`config.mk`:
```
export PLATFORM = asap7
export DESIGN_NAME = psum_neuron_acc_flat
export DESIGN_NICKNAME = d
export VERILOG_FILES = /design/src/rtl/psum_neuron_acc_if.sv /design/src/rtl/psum_neuron_acc.sv /design/src/flat_wrapper.sv
export SDC_FILE = /design/constraint.sdc
export NUM_CORES = 1
export LEC_CHECK = 0
export BUFFER_PORTS_ARGS = -buffer_cell BUFx4_ASAP7_75t_R
export CAP_MARGIN = 25
export CORE_UTILIZATION = 30
export CORNER = TC
export DETAILED_ROUTE_END_ITERATION = 6
export HOLD_SLACK_MARGIN = 10.0
export PLACE_DENSITY = 0.49
export SLEW_MARGIN = 15
export SYNTH_ARGS = -nofsm -noshare
export SYNTH_HDL_FRONTEND = slang
export SYNTH_SLANG_ARGS = --single-unit
```
`constraint.sdc`:
```
# times in ps, capacitances in fF
create_clock -name clk -period 400 [get_ports clk]
set_input_delay 80 -clock clk [delete_from_list [all_inputs] [get_ports clk]]
set_output_delay 80 -clock clk [all_outputs]
set_load 0.5 [all_outputs]
```
`src/rtl/psum_neuron_acc_if.sv`:
```
// rtl/psum_neuron_acc_if.sv - packet link bundle for the neuron accumulator stage
//
// Carries both packet streams of psum_neuron_acc:
//   in_data/in_valid/in_ready    : psum and residual packets arriving from the NoC
//   out_data/out_valid/out_ready : spike and residual packets leaving toward OFM memory
// Modports:
//   master : the side that drives packets in and consumes packets out
//   slave  : the neuron accumulator itself
interface psum_neuron_acc_if #(
    parameter int WIDTH = 35
);
    logic [WIDTH-1:0] in_data;
    logic             in_valid;
    logic             in_ready;
    logic [WIDTH-1:0] out_data;
    logic             out_valid;
    logic             out_ready;

    modport master (
        output in_data,
        output in_valid,
        input  in_ready,
        input  out_data,
        input  out_valid,
        output out_ready
    );

    modport slave (
        input  in_data,
        input  in_valid,
        output in_ready,
        output out_data,
        output out_valid,
        input  out_ready
    );
endinterface

```
`src/rtl/psum_neuron_acc.sv`:
```
// rtl/psum_neuron_acc.sv - integrate-and-fire neuron stage feeding OFM/residual memory
//
// Collects the three partial sums (SUM1/SUM2/SUM3) for one output pixel plus,
// after the first timestep, the stored residual from OFM memory. The sum is
// compared against THRESHOLD; a spike packet and then a residual packet are
// sent toward OFM memory. Pixels are walked in raster order, timestep by
// timestep, until the last pixel of the last timestep, after which the block
// parks in DONE until reset.
//
// Packet layout: [34:31] dest, [30:27] src, [26:25] type, [24:8] aux, [7:0] value
//
// Ports:
//   clk        clock
//   rst_n      synchronous active-low reset
//   bus        psum_neuron_acc_if.slave (in_data/in_valid/in_ready,
//              out_data/out_valid/out_ready)
//   pix_idx    current pixel index (row*COLS+col)
//   tstep      current timestep
//   done       high once the last pixel of the last timestep is sent
//   err_pulse  one-cycle pulse when an incoming packet is dropped
//
// Optional build macro: NEURON_LEAK_EN - subtract LEAK (floored at 0) from the
// accumulator before the threshold compare.
module psum_neuron_acc #(
    parameter int          WIDTH      = 35,
    parameter int          ROWS       = 28,
    parameter int          COLS       = 28,
    parameter int          TIMESTEPS  = 10,
    parameter int          THRESHOLD  = 64,
    parameter logic [3:0]  SELF_ADDR  = 4'b1000,
    parameter logic [3:0]  OFM_ADDR   = 4'b1100,
    parameter logic [3:0]  SUM1_ADDR  = 4'b0001,
    parameter logic [3:0]  SUM2_ADDR  = 4'b0011,
    parameter logic [3:0]  SUM3_ADDR  = 4'b0111,
    parameter logic [1:0]  PSUM_TYPE  = 2'b01,
    parameter logic [1:0]  RES_TYPE   = 2'b10,
    parameter logic [1:0]  SPIKE_TYPE = 2'b11,
    parameter int          LEAK       = 1
) (
    input  logic                clk,
    input  logic                rst_n,
    psum_neuron_acc_if.slave    bus,
    output logic [9:0]          pix_idx,
    output logic [3:0]          tstep,
    output logic                done,
    output logic                err_pulse
);

`ifdef NEURON_LEAK_EN
    localparam bit LEAK_ON = 1'b1;
`else
    localparam bit LEAK_ON = 1'b0;
`endif

    // With the leak disabled the amount is zero, which makes acc_eff == acc.
    localparam logic [9:0] LEAK_AMT = LEAK_ON ? 10'(LEAK) : 10'd0;
    localparam logic [9:0] THR      = 10'(THRESHOLD);
    localparam logic [9:0] PIX_LAST = 10'(ROWS * COLS - 1);
    localparam logic [3:0] TS_LAST  = 4'(TIMESTEPS - 1);

    typedef enum logic [2:0] {
        COLLECT,
        FIRE,
        SEND_SPK,
        SEND_RES,
        DONE_ST
    } state_t;

    state_t      state;
    state_t      state_nx;

    logic [3:0]  got_mask;
    logic [9:0]  acc;
    logic        spike;
    logic [7:0]  resid;

    // ------------------------------------------------------------------
    // Incoming packet decode
    // ------------------------------------------------------------------
    logic [3:0]  in_dest;
    logic [3:0]  in_src;
    logic [1:0]  in_type;
    logic [7:0]  in_val;
    logic        unused_aux;

    assign in_dest    = bus.in_data[WIDTH-1 -: 4];
    assign in_src     = bus.in_data[WIDTH-5 -: 4];
    assign in_type    = bus.in_data[WIDTH-9 -: 2];
    assign in_val     = bus.in_data[7:0];
    assign unused_aux = ^bus.in_data[WIDTH-11:8];

    // One-hot slot the packet would fill; zero means the packet is not one
    // this block can use (wrong dest, type or source, or a residual before
    // any residual exists).
    logic [3:0]  hit;

    always_comb begin
        hit = 4'b0000;
        if (in_dest == SELF_ADDR) begin
            if (in_type == PSUM_TYPE) begin
                if (in_src == SUM1_ADDR)
                    hit = 4'b0001;
                else if (in_src == SUM2_ADDR)
                    hit = 4'b0010;
                else if (in_src == SUM3_ADDR)
                    hit = 4'b0100;
            end else if (in_type == RES_TYPE && in_src == OFM_ADDR && tstep != 4'd0) begin
                hit = 4'b1000;
            end
        end
    end

    logic        in_ready_c;
    logic        xfer_in;
    logic        pkt_ok;
    logic        accept;
    logic        drop;
    logic [3:0]  need_mask;
    logic        mask_full;
    logic        last_pix;

    assign xfer_in   = bus.in_valid && in_ready_c;
    assign pkt_ok    = (hit != 4'b0000) && ((hit & got_mask) == 4'b0000);
    assign accept    = xfer_in && pkt_ok;
    assign drop      = xfer_in && !pkt_ok;
    assign need_mask = (tstep == 4'd0) ? 4'b0111 : 4'b1111;
    assign mask_full = (got_mask == need_mask);
    assign last_pix  = (pix_idx == PIX_LAST) && (tstep == TS_LAST);

    // ------------------------------------------------------------------
    // Fire arithmetic (evaluated while in FIRE, registered on exit)
    // ------------------------------------------------------------------
    logic [9:0]  acc_eff;
    logic        fire_spike;
    logic [9:0]  fire_diff;
    logic [7:0]  fire_resid;

    always_comb begin
        acc_eff    = (acc > LEAK_AMT) ? (acc - LEAK_AMT) : 10'd0;
        fire_spike = (acc_eff >= THR);
        fire_diff  = fire_spike ? (acc_eff - THR) : acc_eff;
        // Residual memory holds 8 bits; anything larger clips to full scale.
        fire_resid = (fire_diff[9:8] != 2'b00) ? 8'hFF : fire_diff[7:0];
    end

    // ------------------------------------------------------------------
    // Outgoing packets
    // ------------------------------------------------------------------
    logic [WIDTH-1:0] spk_pkt;
    logic [WIDTH-1:0] res_pkt;

    assign spk_pkt = {OFM_ADDR, SELF_ADDR, SPIKE_TYPE, 7'b0, pix_idx, 7'b0, spike};
    assign res_pkt = {OFM_ADDR, SELF_ADDR, RES_TYPE, 7'b0, pix_idx, resid};

    // ------------------------------------------------------------------
    // FSM: state register
    // ------------------------------------------------------------------
    always_ff @(posedge clk) begin
        if (!rst_n)
            state <= COLLECT;
        else
            state <= state_nx;
    end

    // ------------------------------------------------------------------
    // FSM: next state and link outputs
    // ------------------------------------------------------------------
    logic              out_valid_c;
    logic [WIDTH-1:0]  out_data_c;

    always_comb begin
        state_nx    = state;
        in_ready_c  = 1'b0;
        out_valid_c = 1'b0;
        out_data_c  = '0;
        case (state)
            COLLECT: begin
                in_ready_c = 1'b1;
                // Mask is checked from the register, so FIRE follows one
                // cycle after the completing packet lands.
                if (mask_full)
                    state_nx = FIRE;
            end
            FIRE: begin
                state_nx = SEND_SPK;
            end
            SEND_SPK: begin
                out_valid_c = 1'b1;
                out_data_c  = spk_pkt;
                if (bus.out_ready)
                    state_nx = SEND_RES;
            end
            SEND_RES: begin
                out_valid_c = 1'b1;
                out_data_c  = res_pkt;
                if (bus.out_ready)
                    state_nx = last_pix ? DONE_ST : COLLECT;
            end
            DONE_ST: begin
                state_nx = DONE_ST;
            end
            default: begin
                state_nx = COLLECT;
            end
        endcase
    end

    assign bus.in_ready  = in_ready_c;
    assign bus.out_valid = out_valid_c;
    assign bus.out_data  = out_data_c;

    // ------------------------------------------------------------------
    // Datapath and counters
    // ------------------------------------------------------------------
    always_ff @(posedge clk) begin
        if (!rst_n) begin
            got_mask  <= 4'b0000;
            acc       <= 10'd0;
            spike     <= 1'b0;
            resid     <= 8'd0;
            pix_idx   <= 10'd0;
            tstep     <= 4'd0;
            done      <= 1'b0;
            err_pulse <= 1'b0;
        end else begin
            err_pulse <= drop;

            if (accept) begin
                got_mask <= got_mask | hit;
                acc      <= acc + {2'b00, in_val};
            end

            if (state == FIRE) begin
                spike <= fire_spike;
                resid <= fire_resid;
            end

            if (state == SEND_RES && bus.out_ready) begin
                got_mask <= 4'b0000;
                acc      <= 10'd0;
                if (pix_idx == PIX_LAST) begin
                    pix_idx <= 10'd0;
                    if (tstep == TS_LAST)
                        done <= 1'b1;
                    else
                        tstep <= tstep + 4'd1;
                end else begin
                    pix_idx <= pix_idx + 10'd1;
                end
            end
        end
    end

endmodule

```
`src/flat_wrapper.sv`:
```
// flat-port wrapper written by rule: the top's interface ports become plain ports
module psum_neuron_acc_flat 
#(
    parameter int          WIDTH      = 35,
    parameter int          ROWS       = 28,
    parameter int          COLS       = 28,
    parameter int          TIMESTEPS  = 10,
    parameter int          THRESHOLD  = 64,
    parameter logic [3:0]  SELF_ADDR  = 4'b1000,
    parameter logic [3:0]  OFM_ADDR   = 4'b1100,
    parameter logic [3:0]  SUM1_ADDR  = 4'b0001,
    parameter logic [3:0]  SUM2_ADDR  = 4'b0011,
    parameter logic [3:0]  SUM3_ADDR  = 4'b0111,
    parameter logic [1:0]  PSUM_TYPE  = 2'b01,
    parameter logic [1:0]  RES_TYPE   = 2'b10,
    parameter logic [1:0]  SPIKE_TYPE = 2'b11,
    parameter int          LEAK       = 1
)
  (clk, rst_n, pix_idx, tstep, done, err_pulse, bus_in_data, bus_in_valid, bus_in_ready, bus_out_data, bus_out_valid, bus_out_ready);
  psum_neuron_acc_if #(.WIDTH(WIDTH)) bus_i ();
  input  logic clk;
  input  logic rst_n;
  output logic [9:0] pix_idx;
  output logic [3:0] tstep;
  output logic done;
  output logic err_pulse;
  input wire logic [$bits(bus_i.in_data)-1:0] bus_in_data;
  input wire logic [$bits(bus_i.in_valid)-1:0] bus_in_valid;
  output wire logic [$bits(bus_i.in_ready)-1:0] bus_in_ready;
  output wire logic [$bits(bus_i.out_data)-1:0] bus_out_data;
  output wire logic [$bits(bus_i.out_valid)-1:0] bus_out_valid;
  input wire logic [$bits(bus_i.out_ready)-1:0] bus_out_ready;
  assign bus_i.in_data = bus_in_data;
  assign bus_i.in_valid = bus_in_valid;
  assign bus_in_ready = bus_i.in_ready;
  assign bus_out_data = bus_i.out_data;
  assign bus_out_valid = bus_i.out_valid;
  assign bus_i.out_ready = bus_out_ready;
  psum_neuron_acc #(.WIDTH(WIDTH), .ROWS(ROWS), .COLS(COLS), .TIMESTEPS(TIMESTEPS), .THRESHOLD(THRESHOLD), .SELF_ADDR(SELF_ADDR), .OFM_ADDR(OFM_ADDR), .SUM1_ADDR(SUM1_ADDR), .SUM2_ADDR(SUM2_ADDR), .SUM3_ADDR(SUM3_ADDR), .PSUM_TYPE(PSUM_TYPE), .RES_TYPE(RES_TYPE), .SPIKE_TYPE(SPIKE_TYPE), .LEAK(LEAK)) u_core (.clk(clk), .rst_n(rst_n), .bus(bus_i), .pix_idx(pix_idx), .tstep(tstep), .done(done), .err_pulse(err_pulse));
endmodule
```
==> results of run 1 <==
==> per-stage QoR <==
step	setup WS [ps]	instances	cell area (um2)
after floorplan	52.9	338	38.9
after global placement	34.9	459	45.9
after detailed placement	35.2	459	45.9
after CTS	53.9	466	46.6
after global routing	44.3	466	46.6
final	57.5	466	46.6
==> sequential cells by signal (all words and copies together), names as in the netlist <==
register and cells:
u_core.acc 10, u_core.pix_idx 10, u_core.resid 8, u_core.got_mask 4
u_core.tstep 4, u_core.state 3, u_core.done 1, u_core.err_pulse 1
u_core.spike 1
==> how the worst max path moves through the flow <==
stage | start | cells past startpoint | endpoint
final | u_core.state[0] | 4 | bus_out_data[0]
after global routing | u_core.state[0] | 4 | bus_out_data[0]
after CTS | u_core.state[0] | 4 | bus_out_data[0]
after detailed placement | bus_out_ready | 8 | u_core.pix_idx[9]
after global placement | bus_out_ready | 8 | u_core.pix_idx[9]
after floorplan | bus_out_ready | 8 | u_core.pix_idx[9]
==> cells by family after synthesis <==
logic type	after synthesis	synth area share
flops	42	0.319
fa+ha+maj	6	0.0243
compound gates	53	0.174
xor+xnor	13	0.0546
simple gates	131	0.311
other cells	1	0.00114
buf+inv	81	0.116
==> critical path, cell delays in order, from the launching register on <==
cell and delay (ps):
DFFHQNx1_ASAP7_75t_R 56, BUFx3_ASAP7_75t_R 30, OR3x1_ASAP7_75t_R 65, OAI21x1_ASAP7_75t_R 25, BUFx4_ASAP7_75t_R 29
==> area by class of cell <==
type	instances	area, um2	area share
multi-input cells	203	21.7	0.465
flip-flops and latches	42	12.2	0.263
repair buffers	67	6.77	0.145
well taps	82	2.39	0.0513
inverters	53	2.33	0.0500
clock buffers	6	0.627	0.0134
tie cells	12	0.525	0.0113
clock inverters	1	0.0729	0.00156
==> placed cells by master, fill, tap and decap left out, types with 4 or more instances in the layout <==
master                instances
AND2x2_ASAP7_75t_R           17
AND3x1_ASAP7_75t_R           34
AO21x1_ASAP7_75t_R            6
AO221x1_ASAP7_75t_R           9
AOI211x1_ASAP7_75t_R          4
AOI21x1_ASAP7_75t_R           7
BUFx3_ASAP7_75t_R             5
BUFx4_ASAP7_75t_R            67
DFFHQNx1_ASAP7_75t_R         42
INVx1_ASAP7_75t_R            52
MAJx2_ASAP7_75t_R             4
NAND2x1_ASAP7_75t_R          19
NOR2x1_ASAP7_75t_R           11
OA21x2_ASAP7_75t_R           10
OAI21x1_ASAP7_75t_R           7
OR2x2_ASAP7_75t_R             6
OR3x1_ASAP7_75t_R            22
OR4x1_ASAP7_75t_R            11
OR5x1_ASAP7_75t_R             4
TIELOx1_ASAP7_75t_R          12
XNOR2x2_ASAP7_75t_R          11
==> power breakdown <==
part | switching [uW] | internal [uW] | leakage, uW
logic | 19.1 | 18.8 | 0.0367
registers | 2.78 | 130 | 0.00921
clock network | 39.5 | 28.3 | 0.000810
total | 61.3 | 177 | 0.0467
==> metal layers <==
metal  vias up  part of all wire  global-route usage
M1        1187                 -                   -
M2        1504              0.42               0.116
M3         114              0.47               0.108
M4          48             0.052              0.0183
M5           0             0.054              0.0244
M6           0                 0                   0
M7           -                 0                   0
==> key figures, run 1 <==
Yosys
  – Number of register bits inferred by synthesis: 42
  – Area fraction of the dominant cell type after synthesis: 0.319
  – Syn avg cell area: 0.117 um2
  – Leading cell types by count after synthesis: INVx1_ASAP7_75t_R, DFFHQNx1_ASAP7_75t_R, AND3x1_ASAP7_75t_R
  – Total number of yosys warnings: 1
  – Seq/Total Area, Yosys: 0.319
  – Cells after Synth: 327
  – Most frequent cell after synthesis: INVx1_ASAP7_75t_R
  – Flip-flop cell with the highest count after synthesis: DFFHQNx1_ASAP7_75t_R
  – Post-synth cell types: 35
  – Most area-hungry cell type in the Yosys netlist: DFFHQNx1_ASAP7_75t_R
  – Asr flop ratio synth: 0
  – Most area-consuming cells after synthesis: DFFHQNx1_ASAP7_75t_R, AND3x1_ASAP7_75t_R, INVx1_ASAP7_75t_R
  – Syn Std Cell Area: 38.4 um2

Drt
  – M3 wire len: 366 um
  – Final wirelength: 776 um
  – Overall via count from detail_route: 2853
  – M2 layer wirelength in the final routing: 327 um
  – Total iterations of the first detailed-routing run: 2
  – DRC Markers: 0
  – Remaining antenna violation count: 0
  – Wire length on M4: 40 um
  – Average vias per placed instance: 6.12
  – Number of DRC markers in iteration 0: 73
  – Detailed-route wire length per cell: 1.67 um

Floorplanning
  – Floorplan row count: 41
  – Core region area: 125 um2
  – Initial Utilization: 0.308
  – I/O pins: 92
  – Total Die Area: 177 um2
  – Die W: 13.3 um
  – Floorplan die height: 13.3 um

Timing
  – Final period utilization: 0.856
  – Number of max-slew violations in the final report: 0
  – Number of endpoints with negative hold slack in the final report: 0
  – Post-route clock skew: 4.71 ps
  – Unrepaired setup endpoints after global routing: no
  – Worst-case headroom to the max-slew limit: 0.688
  – Post-Route Setup TNS: 0 ps
  – Setup violators final: 0
  – Fmax: 2920 MHz
  – Actual slew at the worst max-slew pin: 99.8 ps
  – Clock period minus worst slack: 342 ps
  – Worst hold slack: 53.0 ps

Layout
  – Fill cell count: 642
  – Post-synthesis to final-layout area growth: 21.4%
  – Final Core Density: 0.373
  – # nets final: 425
  – Share of final-layout standard cells stronger than drive strength 1: 0.339
  – Total inserted antenna cells: 0

Critical path
  – Data required, critical path: 320 ps
  – RR Endpoint: u_core.pix_idx[9]
  – Classification of the worst setup path: reg -> out
  – Critical-path maximum fanout: 9
  – Startpoint kind of the worst setup timing path: flip-flop
  – Critical Path AT: 262 ps
  – Worst Reg2Reg Path Length in Cells: 6
  – Critical Path Sink Type: output pin
  – Reg2Reg Setup Slack: 75 ps
  – Worst r2r src: u_core.state[1]

Clock network
  – Latest clock arrival within the worst-skew pair: 57 ps
  – Post-CTS Setup Bufs: 0
  – CTS-repair resized insts: 0
  – Number of clock buffers inserted by TritonCTS: 5
  – Longest Clk Path Bufs: 2
  – Root buffer cell: BUFx4_ASAP7_75t_R
  – Hold buffers post-CTS: 0
  – Number of H-tree levels: 2
  – Clock-pin slew on the worst setup and hold paths: 26 ps
  – CTS tree: built
  – Clock net sink count: 42

Global route
  – First-pass GRT wire length: 1250 um
  – Maximum number of pins on one net before global-route repair: 22
  – Remaining global-route overflow: 0
  – Overall global routing resource usage: 0.0544
  – Vias in the first global route: 2766

Pwr
  – Overall Power: 239 uW
  – PD cells: 5120 nW/um2
  – Maximum vdd drop: 2.57 mV
  – Pleak: 0.0467 uW

Placed design
  – Detailed Place HPWL: 630 um
  – Input/output buffers: 62
  – Placer Congestion: 0.494

Flow run
  – Reported max-cap violation count: 0

Worst hold path
  – Worst hold path stage count: 1
  – Hold Path Origin: u_core.got_mask[3]
  – Worst hold path class: reg -> reg
  – Worst hold path endpoint: u_core.got_mask[3]

Status
  – Status: finished clean
No activity file was read; power rests on OpenSTA's default activity.
==> inputs of run 2 (changes only) <==
- RECOVER_POWER: unset -> 50
==> key figures, run 2 (synthesis gave the netlist of run 1 again) <==
Status
  – Status: finished clean

Clock network
  – Latest clock arrival within the worst-skew pair: 57 ps
  – Post-CTS Setup Bufs: 0
  – Hold buffers post-CTS: 0
  – Number of H-tree levels: 2
  – CTS tree: built
  – CTS-repair resized insts: 0
  – Longest Clk Path Bufs: 2
  – Root buffer cell: BUFx4_ASAP7_75t_R
  – Clock-pin slew on the worst setup and hold paths: 26 ps
  – Clock net sink count: 42
  – Number of clock buffers inserted by TritonCTS: 5

Timing
  – Number of endpoints with negative hold slack in the final report: 0
  – Final period utilization: 0.872
  – Post-Route Setup TNS: 0 ps
  – Number of max-slew violations in the final report: 0
  – Post-route clock skew: 4.71 ps
  – Worst-case headroom to the max-slew limit: 0.688
  – Clock period minus worst slack: 349 ps
  – Setup violators final: 0
  – Fmax: 2870 MHz
  – Unrepaired setup endpoints after global routing: no
  – Actual slew at the worst max-slew pin: 99.8 ps

Critical path
  – Critical-path maximum fanout: 9
  – Startpoint kind of the worst setup timing path: flip-flop
  – Cells along the critical path: BUFx2 > OR3x1 > OAI21x1 > BUFx4
  – Critical Path Sink Type: output pin
  – Highest-delay cell along the critical path: OR3x1_ASAP7_75t_R
  – Delay of the slowest cell on the worst path: 67 ps
  – Data required, critical path: 320 ps
  – Worst r2r src: u_core.acc[0]
  – Top Family by Delay on Critical Path: simple AND/OR/NAND/NOR gates
  – Critical Path AT: 269 ps
  – Start point of the critical path: u_core.state[0]
  – Classification of the worst setup path: reg -> out
  – Worst path buffer plus inverter count: 2

Drt
  – DRC Markers: 0
  – Wire length on M4: 40 um
  – Final wirelength: 776 um
  – Overall via count from detail_route: 2853
  – Remaining antenna violation count: 0
  – M2 layer wirelength in the final routing: 327 um
  – Average vias per placed instance: 6.12
  – Total iterations of the first detailed-routing run: 2
  – Detailed-route wire length per cell: 1.67 um
  – Number of DRC markers in iteration 0: 73
  – M3 wire len: 366 um

Layout
  – Most common cell after layout, fill and taps aside: BUFx4_ASAP7_75t_R
  – Total inserted antenna cells: 0
  – Post-synthesis to final-layout area growth: 21.2%
  – Most frequent cells in the layout: BUFx4_ASAP7_75t_R, INVx1_ASAP7_75t_R, DFFHQNx1_ASAP7_75t_R
  – Final Core Density: 0.373
  – # nets final: 425
  – Biggest registers after layout: u_core.acc (10), u_core.pix_idx (10), u_core.resid (8)
  – Share of final-layout standard cells stronger than drive strength 1: 0.339

Global route
  – M3 routing resource usage after global routing: 0.108
  – M2 demand-to-capacity share in global routing: 0.116
  – Maximum number of pins on one net before global-route repair: 22
  – GR M4 Demand/Resource: 0.0183
  – Highest-utilization routing layer at the global route stage: M2
  – First-pass GRT wire length: 1250 um
  – Remaining global-route overflow: 0
  – Overall global routing resource usage: 0.0544
  – Vias in the first global route: 2766

Floorplanning
  – Die W: 13.3 um
  – Core region area: 125 um2
  – Floorplan row count: 41
  – I/O pins: 92
  – Total Die Area: 177 um2
  – Floorplan die height: 13.3 um
  – Initial Utilization: 0.308

Pwr
  – NetSw: 61.3 uW
  – Maximum vdd drop: 2.57 mV
  – Proportion of power drawn by flip-flops and latches: 0.558
  – Fraction of power spent switching nets: 0.257
  – Portion of total power attributed to the clock network: 0.284
  – Pleak: 0.0465 uW
  – PD cells: 5120 nW/um2
  – Internal Dissipation: 177 uW
  – Portion of total power attributed to combinational logic: 0.158

Placed design
  – Input/output buffers: 62
  – Detailed Place HPWL: 630 um
  – Placer Congestion: 0.494

Worst hold path
  – Hold Path Origin: u_core.got_mask[3]
  – Worst hold path class: reg -> reg

Flow run
  – Reported max-cap violation count: 0
==> run 2: per-layer routing <==
metal,part of all wire,vias to the layer above
M7,0,-
M6,0,0
M5,0.054,0
M4,0.052,48
M3,0.47,114
M2,0.42,1504
M1,-,1187
==> run 2: area by class of cell <==
type,instances,area [um2]
clock buffers,6,0.627
fillers,644,78.4
well taps,82,2.39
clock inverters,1,0.0729
tie cells,12,0.525
flip-flops and latches,42,12.2
repair buffers,67,6.71
multi-input cells,203,21.7
inverters,53,2.33
==> run 2: stage by stage <==
step	worst slack, ps	std cells	total power [uW]	hold WS, ps	cell area (um2)
6_report	51.2	466	238	53.0	46.6
5_1_grt	37.7	466	247	51.3	46.6
4_1_cts	53.9	466	242	52.7	46.6
3_5_place_dp	35.2	459	177	53.5	45.9
3_3_place_gp	34.9	459	177	53.1	45.9
2_1_floorplan	52.9	338	165	52.0	38.9
==> run 2: path summary, 6_finish.rpt <==
check / slack [ps] / end / cells after the start
min reg2reg: 53 / u_core.got_mask[3] / 1
max: 51 / bus_out_data[0] / 4
min: 53 / u_core.got_mask[3] / 1
max reg2reg: 75 / u_core.acc[6] / 10
==> run 2: worst reg2reg max path: cells and delay by family (launching register included) <==
kind                       cells  stage delay (ps)
adders and majority gates      2               65
xor gates and xnor gates       1               30
and+or+nand+nor                4               89
buffers and inverters          2               33
DFF                            1               64
AOI/OAI and AO/OA              1               36
==> run 2: power groups by stage <==
stage | registers (uW) | logic (uW) | clock network [uW]
floorplan | 137 | 28.0 | 0
global placement | 138 | 38.2 | 0
detailed placement | 138 | 38.3 | 0
CTS | 133 | 38.4 | 70.7
global route | 133 | 40.2 | 73.5
finish | 133 | 37.7 | 67.8
